File: config.mk
export PLATFORM = asap7
export DESIGN_NAME = flippy_game_engine
export DESIGN_NICKNAME = d
export VERILOG_FILES = /design/src/rtl/flippy_game_engine.sv
export SDC_FILE = /design/constraint.sdc
export NUM_CORES = 1
export LEC_CHECK = 0
export ABC_AREA = 1
export ABC_CLOCK_PERIOD_IN_PS = 1180
export BUFFER_PORTS_ARGS = -buffer_cell BUFx4_ASAP7_75t_R
export CAP_MARGIN = 20
export CORE_MARGIN = 1.2
export CORE_UTILIZATION = 50
export CORNER = WC
export CTS_CLUSTER_SIZE = 10
export DETAILED_ROUTE_END_ITERATION = 16
export PLACE_DENSITY = 0.7
export SLEW_MARGIN = 10
export SYNTH_ARGS = -nofsm -noshare
export SYNTH_HDL_FRONTEND = slang
export SYNTH_SLANG_ARGS = --single-unit
File: constraint.sdc
# times in ps, capacitances in fF
create_clock -name clock -period 1180 [get_ports clock]
set_input_delay 236 -clock clock [delete_from_list [all_inputs] [get_ports clock]]
set_output_delay 236 -clock clock [all_outputs]
set_load 5 [all_outputs]
File: src/rtl/flippy_game_engine.sv
// flippy_game_engine
//   Game core for Flippy Bit. NUM_COLS columns each carry a falling letter.
//   The letters come from one shared 16-bit Galois LFSR. A fall timer steps
//   the columns and speeds up as the score rises. An IDLE/PLAY/OVER state
//   machine handles matching, scoring and game over.
// Ports
//   clock        : only clock
//   reset_signal : synchronous, active-high reset; wins over every other input
//   start        : start/restart pulse; honoured in IDLE and OVER only
//   user_input   : player switch value compared against column letters
//   submit       : compare strobe, only consulted when MATCH_MODE = 1
//   ypos         : column i row at [i*YPOS_W +: YPOS_W]
//   letter       : column i letter at [i*DATA_W +: DATA_W]
//   col_active   : column i is falling and visible
//   correct      : one-cycle pulse per cleared column
//   score        : saturating point count
//   level        : speed level, min(score / SPEEDUP, MAX_LEVEL)
//   game_over    : high while in OVER
module flippy_game_engine #(
    parameter int          NUM_COLS   = 3,
    parameter int          DATA_W     = 8,
    parameter int          ROWS       = 30,
    parameter int          YPOS_W     = 5,
    parameter int          TICK_DIV   = 25000000,
    parameter int          SPAWN_GAP  = 4,
    parameter int          SPEEDUP    = 8,
    parameter int          MAX_LEVEL  = 5,
    parameter int          SCORE_W    = 8,
    parameter int          MATCH_MODE = 0,
    parameter logic [15:0] LFSR_SEED  = 16'hACE1
) (
    input  logic                         clock,
    input  logic                         reset_signal,
    input  logic                         start,
    input  logic [DATA_W-1:0]            user_input,
    input  logic                         submit,
    output logic [NUM_COLS*YPOS_W-1:0]   ypos,
    output logic [NUM_COLS*DATA_W-1:0]   letter,
    output logic [NUM_COLS-1:0]          col_active,
    output logic [NUM_COLS-1:0]          correct,
    output logic [SCORE_W-1:0]           score,
    output logic [2:0]                   level,
    output logic                         game_over
);

    typedef enum logic [1:0] {S_IDLE = 2'd0, S_PLAY = 2'd1, S_OVER = 2'd2} state_t;

    localparam int CD_W = 16;

    // One Galois step for x^16 + x^14 + x^13 + x^11
    function automatic logic [15:0] lfsr_step(input logic [15:0] v);
        return {1'b0, v[15:1]} ^ (v[0] ? 16'hB400 : 16'h0000);
    endfunction

    // Low DATA_W bits of v rotated left by 3*col, nudged off the current input
    function automatic logic [DATA_W-1:0] spawn_value(input logic [15:0] v, input int col,
                                                      input logic [DATA_W-1:0] u);
        logic [DATA_W-1:0] r;
        int sh;
        sh = (3 * col) % 16;
        for (int b = 0; b < DATA_W; b++) begin
            r[b] = v[4'((b + 16 - sh) % 16)];
        end
        if (r == u) begin
            r = r + DATA_W'(1);
        end else begin
            r = r;
        end
        return r;
    endfunction

    // Speed level reached by a given score
    function automatic logic [2:0] level_of(input logic [SCORE_W-1:0] s);
        int q;
        q = int'(s) / SPEEDUP;
        if (q > MAX_LEVEL) begin
            q = MAX_LEVEL;
        end else begin
            q = q;
        end
        return 3'(q);
    endfunction

    // Fall step period; never below one cycle even when the shift empties TICK_DIV
    function automatic logic [31:0] period_of(input logic [2:0] lvl);
        int p;
        p = TICK_DIV >> lvl;
        if (p < 1) begin
            p = 1;
        end else begin
            p = p;
        end
        return 32'(p);
    endfunction

    // Number of set bits in a column mask
    function automatic logic [3:0] popcount(input logic [NUM_COLS-1:0] m);
        logic [3:0] c;
        c = 4'd0;
        for (int i = 0; i < NUM_COLS; i++) begin
            c = c + {3'b000, m[i]};
        end
        return c;
    endfunction

    state_t                state_r;
    logic [15:0]           lfsr_r;
    logic [31:0]           tick_cnt_r;
    logic [2:0]            level_r;
    logic [SCORE_W-1:0]    score_r;
    logic [NUM_COLS-1:0]   col_active_r;
    logic [NUM_COLS-1:0]   correct_r;
    logic                  game_over_r;
    logic [YPOS_W-1:0]     ypos_r   [NUM_COLS];
    logic [DATA_W-1:0]     letter_r [NUM_COLS];
    logic [CD_W-1:0]       cd_r     [NUM_COLS];

    logic [31:0]           period_s;
    logic                  tick_s;
    logic [2:0]            level_next_s;
    logic                  start_game_s;
    logic [NUM_COLS-1:0]   match_s;
    logic                  miss_s;
    logic [SCORE_W:0]      sum_s;
    logic [SCORE_W-1:0]    score_next_s;
    logic [DATA_W-1:0]     spawn_letter_s [NUM_COLS];

    // Fall timer tick, next level and fresh-game request
    always_comb begin
        period_s     = period_of(level_r);
        tick_s       = (state_r == S_PLAY) && (tick_cnt_r == (period_s - 32'd1));
        level_next_s = level_of(score_r);
        start_game_s = start && (state_r != S_PLAY);
    end

    // Per-column match and bottom-row miss; a matching column can never miss
    always_comb begin
        match_s = '0;
        miss_s  = 1'b0;
        for (int i = 0; i < NUM_COLS; i++) begin
            if ((state_r == S_PLAY) && col_active_r[i] && (letter_r[i] == user_input) &&
                ((MATCH_MODE == 0) || submit)) begin
                match_s[i] = 1'b1;
            end else begin
                match_s[i] = 1'b0;
            end
            if (tick_s && col_active_r[i] && !match_s[i] &&
                (ypos_r[i] == YPOS_W'(ROWS - 1))) begin
                miss_s = 1'b1;
            end else begin
                miss_s = miss_s;
            end
        end
    end

    // Saturating score after this cycle's clears
    always_comb begin
        sum_s = {1'b0, score_r} + (SCORE_W + 1)'(popcount(match_s));
        if (sum_s[SCORE_W]) begin
            score_next_s = '1;
        end else begin
            score_next_s = sum_s[SCORE_W-1:0];
        end
    end

    // Letter each column would take if it spawned this cycle
    always_comb begin
        for (int i = 0; i < NUM_COLS; i++) begin
            spawn_letter_s[i] = spawn_value(lfsr_r, i, user_input);
        end
    end

    // Game state machine, column motion, scoring and LFSR
    always_ff @(posedge clock) begin
        if (reset_signal) begin
            state_r      <= S_IDLE;
            lfsr_r       <= LFSR_SEED;
            tick_cnt_r   <= 32'd0;
            level_r      <= 3'd0;
            score_r      <= '0;
            col_active_r <= '0;
            correct_r    <= '0;
            game_over_r  <= 1'b0;
            for (int i = 0; i < NUM_COLS; i++) begin
                ypos_r[i]   <= '0;
                letter_r[i] <= '0;
                cd_r[i]     <= '0;
            end
        end else if (start_game_s) begin
            state_r     <= S_PLAY;
            tick_cnt_r  <= 32'd0;
            level_r     <= 3'd0;
            score_r     <= '0;
            correct_r   <= '0;
            game_over_r <= 1'b0;
            for (int i = 0; i < NUM_COLS; i++) begin
                ypos_r[i] <= '0;
                if ((i * SPAWN_GAP) == 0) begin
                    col_active_r[i] <= 1'b1;
                    letter_r[i]     <= spawn_letter_s[i];
                    cd_r[i]         <= '0;
                end else begin
                    col_active_r[i] <= 1'b0;
                    letter_r[i]     <= '0;
                    cd_r[i]         <= CD_W'(i * SPAWN_GAP);
                end
            end
        end else begin
            case (state_r)
                S_PLAY: begin
                    lfsr_r  <= lfsr_step(lfsr_r);
                    level_r <= level_next_s;
                    if (level_next_s != level_r) begin
                        tick_cnt_r <= 32'd0;
                    end else if (tick_s) begin
                        tick_cnt_r <= 32'd0;
                    end else begin
                        tick_cnt_r <= tick_cnt_r + 32'd1;
                    end
                    if (miss_s) begin
                        // Board freezes exactly as it stood before the fatal tick
                        state_r     <= S_OVER;
                        game_over_r <= 1'b1;
                        correct_r   <= '0;
                    end else begin
                        correct_r <= match_s;
                        score_r   <= score_next_s;
                        for (int i = 0; i < NUM_COLS; i++) begin
                            if (match_s[i]) begin
                                col_active_r[i] <= 1'b0;
                                ypos_r[i]       <= '0;
                                cd_r[i]         <= CD_W'(SPAWN_GAP);
                            end else if (tick_s) begin
                                if (col_active_r[i]) begin
                                    ypos_r[i] <= ypos_r[i] + YPOS_W'(1);
                                end else if (cd_r[i] <= CD_W'(1)) begin
                                    col_active_r[i] <= 1'b1;
                                    ypos_r[i]       <= '0;
                                    letter_r[i]     <= spawn_letter_s[i];
                                    cd_r[i]         <= '0;
                                end else begin
                                    cd_r[i] <= cd_r[i] - CD_W'(1);
                                end
                            end else begin
                                cd_r[i] <= cd_r[i];
                            end
                        end
                    end
                end
                S_OVER: begin
                    correct_r   <= '0;
                    game_over_r <= 1'b1;
                end
                S_IDLE: begin
                    correct_r   <= '0;
                    game_over_r <= 1'b0;
                end
                default: begin
                    state_r     <= S_IDLE;
                    correct_r   <= '0;
                    game_over_r <= 1'b0;
                end
            endcase
        end
    end

    // Pack per-column registers onto the flat output buses
    always_comb begin
        ypos   = '0;
        letter = '0;
        for (int i = 0; i < NUM_COLS; i++) begin
            ypos[i*YPOS_W +: YPOS_W]   = ypos_r[i];
            letter[i*DATA_W +: DATA_W] = letter_r[i];
        end
    end

    assign col_active = col_active_r;
    assign correct    = correct_r;
    assign score      = score_r;
    assign level      = level_r;
    assign game_over  = game_over_r;

endmodule

==> results of run 1 <==
-- power by group through the flow --
stage	Sequential [mW]	Combinational [mW]	Clock, mW
6_report	0.126	0.0672	0.116
5_1_grt	0.127	0.0705	0.121
4_1_cts	0.126	0.0675	0.117
3_5_place_dp	0.131	0.0672	0
3_3_place_gp	0.130	0.0670	0
2_1_floorplan	0.129	0.0628	0
-- final cells by class --
cell class | count | area, sq um | share of cell area
flip-flops and latches | 146 | 42.59 | 0.2675
clock inverters | 13 | 1.997 | 0.01254
tie cells | 9 | 0.3937 | 0.002472
well taps | 126 | 3.674 | 0.02307
inverters | 174 | 8.004 | 0.05027
clock buffers | 19 | 4.010 | 0.02518
repair buffers | 66 | 6.546 | 0.04111
multi-input cells | 846 | 92.01 | 0.5779
-- logic make-up after synthesis --
group,after synthesis,share of synthesized area
other,1,0.0002961
AND/OR/NAND/NOR,494,0.3203
XOR/XNOR,97,0.1055
flip-flops,146,0.2882
AO/OA/AOI/OAI,253,0.1947
adder cells (fa/ha/maj),2,0.002270
buffers and inverters,227,0.08872
-- routing by layer --
metal / share of wire / up-vias
M7: 0 / -
M3: 0.51 / 322
M1: - / 4003
M2: 0.41 / 5321
M4: 0.060 / 56
M5: 0.018 / 0
M6: 0 / 0
-- worst max-delay path: cells and delay by family, from the launching register on --
| family | cells | cell delay (ps) |
|---|---|---|
| buffers and inverters | 3 | 198 |
| AOI/OAI and AO/OA | 4 | 169 |
| xor gates and xnor gates | 1 | 71 |
| DFF | 1 | 167 |
| and+or+nand+nor | 8 | 279 |
-- sequential cells by signal (all words and copies together) (netlist names) --
register,count
score,8
tick_cnt_r,32
state_r,2
game_over,1
level,3
col_active,3
cd_r,48
letter_r,15
lfsr_r,16
correct,3
ypos_r,15
-- per-stage QoR --
step,hold WS (ps),cell area (sq um)
after global placement,74.14,153.2
after global routing,77.71,159.2
after CTS,75.16,159.2
after floorplan,72.54,148.1
after detailed placement,74.98,153.2
final,75.15,159.2
-- synth_stat cells (all sizes together), types with 2 or more instances --
cell	count
NAND2	171
INV	174
XOR2	80
BUF	53
AOI22	2
AND5	10
OR3	14
XNOR2	17
AND3	72
OR4	3
AND4	16
AOI211	3
OR2	4
NOR3	6
OAI22	27
NAND3	20
OR5	2
AND2	49
OAI21	75
AOI21	34
AO21	59
OA21	30
AO22	8
NOR2	127
OA211	12
DFFHQN	146
-- how the worst max path moves through the flow --
stage,startpoint,end,slack [ps],cells past startpoint
after floorplan,user_input[6],score[1]$_SDFFE_PP0P_,326,18
after global placement,user_input[7],cd_r[1][2]$_DFFE_PP_,240,16
after detailed placement,user_input[5],cd_r[1][2]$_DFFE_PP_,241,16
after CTS,level[0]$_SDFFE_PP0P_,cd_r[1][2]$_DFFE_PP_,273,16
after global routing,level[0]$_SDFFE_PP0P_,cd_r[1][2]$_DFFE_PP_,230,17
final,level[0]$_SDFFE_PP0P_,cd_r[1][2]$_DFFE_PP_,267,16
-- placed cells by master, fill, tap and decap left out, drive strengths merged, types with 27 or more instances in the layout --
master	n
NAND2	171
NOR2	127
AND2	49
INV	184
AO21	59
AOI21	34
OA21	30
BUF	85
OAI22	27
OAI21	75
AND3	72
DFFHQN	146
XOR2	80
==> impl_metrics.yaml, run 1 <==
sta:
  max-slew-margin-rel: 0.2354
  fin_crit_sh: 0.7738
  layout_setup_ws_ps: 266.9
  finalHoldViolCount: 0
  layout_min_cycle_time_ps: 913.1
  worst_clock_skew_ps: 8.993
  fin_setup_tns_ps: 0
  tightest_slew_ps: 244.7
  grt_setup_unrepaired: "no"
  slew_violations: 0
  max_freq_ghz: 1.095
  finalSetupViolations: 0
floorplanning:
  core_sq_um: 291.2
  die_height_um: 19.59
  initial_utilization: 0.5074
  dieArea_sq_um: 383.7
  io-pin-count: 69
  rows: 63
  die_w_um: 19.59
clocking:
  cts_buffers: 17
  clock-sinks: 146
  cts-hold-fix-buffers: 0
  cts_buffer_depth: 2
  cts_resized: 0
  insertion_delay_ps: 128
  htree_levels: 4
  cts_tree: "done"
  cts_root_buf: "BUFx4"
  postCtsSetupRepairBufs: 0
  clk_pin_slew_ps: 26
yosys:
  yosys_warnings: 1
  synth_top_area_share: 0.2882
  synth_seq_cells: 146
  synth_area_sq_um: 147.7
  synth_area_leaders: "DFFHQNx1, NAND2x1, XOR2x2"
  yosysTopAreaCell: "DFFHQNx1"
  ys_types: 47
  syn_inst: 1220
  syn_avg_cell_area_sq_um: 0.1211
  seq_area_frac_synth: 0.2882
  postSynth.asyncResetShare: 0
  ys.flop_type: "DFFHQNx1"
power:
  finalPower_mw: 0.3094
  p_int_mw: 0.2109
  pwr-share-seq: 0.409
  p_comb_frac: 0.217
  clkPwrFrac: 0.374
  powerDensity_nw_per_um2: 1943
  p_sw_mw: 0.09638
  peakVddDrop_v: 0.001311
  leakage_nw: 2131
  p_sw_frac: 0.3116
global_route:
  m4_usage: 0.02339
  grt_pass1_vias: 9108
  grt_overflow_total: 0
  grt.m3_usage: 0.1876
  grt_max_degree: 32
  use_m2: 0.2032
  grt_pass1_wl_um: 4456
  grt_usage: 0.08906
  busiest_layer: "M2"
critical_path:
  rr_endpoint: "cd_r[1][2]$_DFFE_PP_"
  ff2ff_path_depth: 16
  max_stage_delay_ps: 167
  cp_max_fo: 12
  cp.arrival_ps: 1017
  cp_data_required_time_ps: 1284
  start_kind: "flip-flop"
  worstPathCellList: "BUFx2, NAND2x2, XOR2x2, NAND2x1, NOR2x1, NAND3x1, NOR2x1, NAND2x2, OAI21x1, NOR2x2, NAND2x1, BUFx2, INVx2, AOI21x1, OAI21x1, AOI21x1"
  worstSetupPathType: "reg -> reg"
  r2r-start: "level[0]$_SDFFE_PP0P_"
  cp_slowest_cell: "DFFHQNx1"
  crit_path_end_kind: "flip-flop"
  r2r_slack_ps: 267
final_layout:
  syn_to_final_growth_pct: 7.777
  fillCellCount: 1558
  fin_util: 0.5468
  drive_above_1_share: 0.2663
  instances_no_fill: 1399
  diodes: 0
  layout.nets: 1273
detailed_routing:
  ant_nets: 0
  drt_wl_total_um: 2750
  wl_m3_um: 1407
  route.m4.wl_um: 166
  drt_iter0_drc: 180
  drt-pass1-iter-count: 4
  route.vias.total: 9702
  viasPerCell: 6.935
  drcViolationCount: 0
  wire_per_inst_um: 1.966
  routedLengthm2_um: 1126
outcome:
  outcome: "completed"
worst_hold_path:
  min_from: "lfsr_r[12]$_SDFFE_PP0P_"
  worstHoldEndpoint: "lfsr_r[11]$_SDFFE_PP1P_"
  worstHoldPathCells: 1
  hold_path.class: "reg -> reg"
placement:
  hpwl_um: 2153
  placedCellCount: 1367
  pre_cts_ws_ps: 240.6
  io_buffers: 58
  gp_congestion: 0.5478
job:
  drv_cap: 0
(Power assumes the default switching activity.)
==> run 2: changes to the inputs <==
- ABC_CLOCK_PERIOD_IN_PS: 1180 -> 760
- PLACE_DENSITY: 0.7 -> 0.72
- clock period: 1180 -> 760 ps (I/O delays scaled with it)
==> impl_metrics.yaml, run 2 (synthesis gave the netlist of run 1 again) <==
outcome:
  outcome: "completed"
detailed_routing:
  drt_iter0_drc: 155
  route.vias.total: 10070
  viasPerCell: 6.964
  drcViolationCount: 0
  wire_per_inst_um: 1.953
  drt_wl_total_um: 2824
  drt-pass1-iter-count: 4
  ant_nets: 0
sta:
  layout_min_cycle_time_ps: 728.4
  tightest_slew_ps: 192.4
  finalSetupViolations: 0
  grt_setup_unrepaired: "no"
  fin_crit_sh: 0.9584
  finalHoldViolCount: 0
  max_freq_ghz: 1.373
  slew_violations: 0
  layout_setup_ws_ps: 31.64
  worst_clock_skew_ps: 9.072
  max-slew-margin-rel: 0.3987
final_layout:
  layout.nets: 1320
  diodes: 0
  largest_register_ffs: 48
  layout_commonest_cell: "INVx1"
  top_regs: "cd_r (48), tick_cnt_r (32), lfsr_r (16)"
  drive_above_1_share: 0.2939
  largest-register: "cd_r"
  layout_common_cells: "INVx1, NAND2x1, DFFHQNx1"
  syn_to_final_growth_pct: 11.07
placement:
  io_buffers: 58
  hpwl_um: 2252
  gp_congestion: 0.5718
  pre_cts_ws_ps: -46.33
critical_path:
  cp.arrival_ps: 828
  worstSetupPathType: "reg -> reg"
  start_kind: "flip-flop"
  cp_data_required_time_ps: 860
  crit_path_end_kind: "flip-flop"
  cp_slowest_cell: "DFFHQNx1"
  cp_max_fo: 11
  max_stage_delay_ps: 94
  worstPathCellList: "BUFx2, AOI21x1, INVx3, AOI21x1, NOR2x2, NAND3x1, NOR2x1, NAND2x2, OAI21x1, BUFx6f, NOR2x1, AOI21x1, NAND2x2, OAI21x1, OAI21x1"
power:
  p_sw_frac: 0.2936
  clkPwrFrac: 0.392
  finalPower_mw: 0.5011
  peakVddDrop_v: 0.001559
  p_comb_frac: 0.219
  p_int_mw: 0.3518
  p_sw_mw: 0.1471
  pwr-share-seq: 0.389
  powerDensity_nw_per_um2: 3054
  leakage_nw: 2226
clocking:
  cts_tree: "done"
  cts_buffers: 17
  insertion_delay_ps: 126
  cts_root_buf: "BUFx4"
  htree_levels: 4
  cts_buffer_depth: 2
  clk_pin_slew_ps: 25
  clock-sinks: 146
floorplanning:
  die_height_um: 19.59
  io-pin-count: 69
  initial_utilization: 0.5074
  rows: 63
  dieArea_sq_um: 383.7
  die_w_um: 19.59
  core_sq_um: 291.2
worst_hold_path:
  hold_path.class: "reg -> reg"
global_route:
  grt_usage: 0.09025
  grt_pass1_wl_um: 4557
  grt_max_degree: 28
  grt_overflow_total: 0
  grt_pass1_vias: 9306
job:
  drv_cap: 0
## run 2: cell types whose count changed in the layout (fill, tap and decap cells not counted), moves of 2 or more
cell	before	now
INVx5	7	4
INVx6	3	1
BUFx24	1	3
BUFx6f	0	6
BUFx3	0	3
CKINVDCx5p33	1	3
BUFx2	7	46
BUFx4f	0	2
## run 2: worst paths after layout
| path | end | startpoint | cells past startpoint | slack [ps] |
|---|---|---|---|---|
| min reg2reg | lfsr_r[9]$_SDFFE_PP0P_ | lfsr_r[10]$_SDFFE_PP1P_ | 1 | 71 |
| max | letter_r[0][5]$_DFFE_PP_ | level[1]$_SDFFE_PP0P_ | 15 | 32 |
| min | lfsr_r[9]$_SDFFE_PP0P_ | lfsr_r[10]$_SDFFE_PP1P_ | 1 | 71 |
| max reg2reg | letter_r[0][5]$_DFFE_PP_ | level[1]$_SDFFE_PP0P_ | 15 | 32 |
## run 2: critical path: cells and delay by family, from the launching register on
kind / cells / cell delay, ps
buffers and inverters: 3 / 146
AND/OR/NAND/NOR: 6 / 216
flip-flops: 1 / 94
AO/OA/AOI/OAI: 6 / 240
## run 2: per-stage QoR
| stage | util | setup TNS [ps] | hold slack (ps) | cells | cell area, sq um |
|---|---|---|---|---|---|
| 3_5_place_dp | 0.5389 | -296.0 | 75.00 | 1412 | 156.9 |
| 4_1_cts | 0.5632 | 0 | 71.61 | 1446 | 164.0 |
| 2_1_floorplan | - | 0 | 72.54 | 1228 | 148.5 |
| 5_1_grt | 0.5636 | 0 | 73.81 | 1446 | 164.1 |
| 3_3_place_gp | 0.5389 | -255.1 | 74.91 | 1412 | 156.9 |
| 6_report | 0.5636 | 0 | 71.19 | 1446 | 164.1 |
## run 2: area by class of cell
cell class                      count  area, sq um
Multi-Input combinational cell    846        92.09
Fill cell                        1561        127.1
Sequential cell                   146        42.59
Tap cell                          126        3.674
Inverter                          174        8.004
Timing Repair Buffer              113        10.50
Tie cell                            9       0.3937
Clock inverter                      8        1.706
Clock buffer                       24        5.147
## run 2: what timing repair did
| action | in CTS | in global routing |
|---|---|---|
| setup buffers | 2 | 0 |
| pin swaps | 0 | 2 |
| gates resized for setup | 0 | 5 |
| hold buffers | 0 | 0 |
| setup endpoints to repair | 4 | 16 |
## run 2: routing by layer
layer	wire length [um]	global-route usage
M7	0	0
M6	0	0
M5	61	0.01850
M4	196	0.02158
M3	1437	0.1919
M2	1129	0.2041
## run 2: power by group through the flow
stage	logic [mW]	clock network (mW)	registers (mW)
2_1_floorplan	0.0971	0	0.200
6_report	0.110	0.197	0.195
3_3_place_gp	0.108	0	0.202
3_5_place_dp	0.108	0	0.202
5_1_grt	0.115	0.204	0.195
4_1_cts	0.110	0.198	0.195
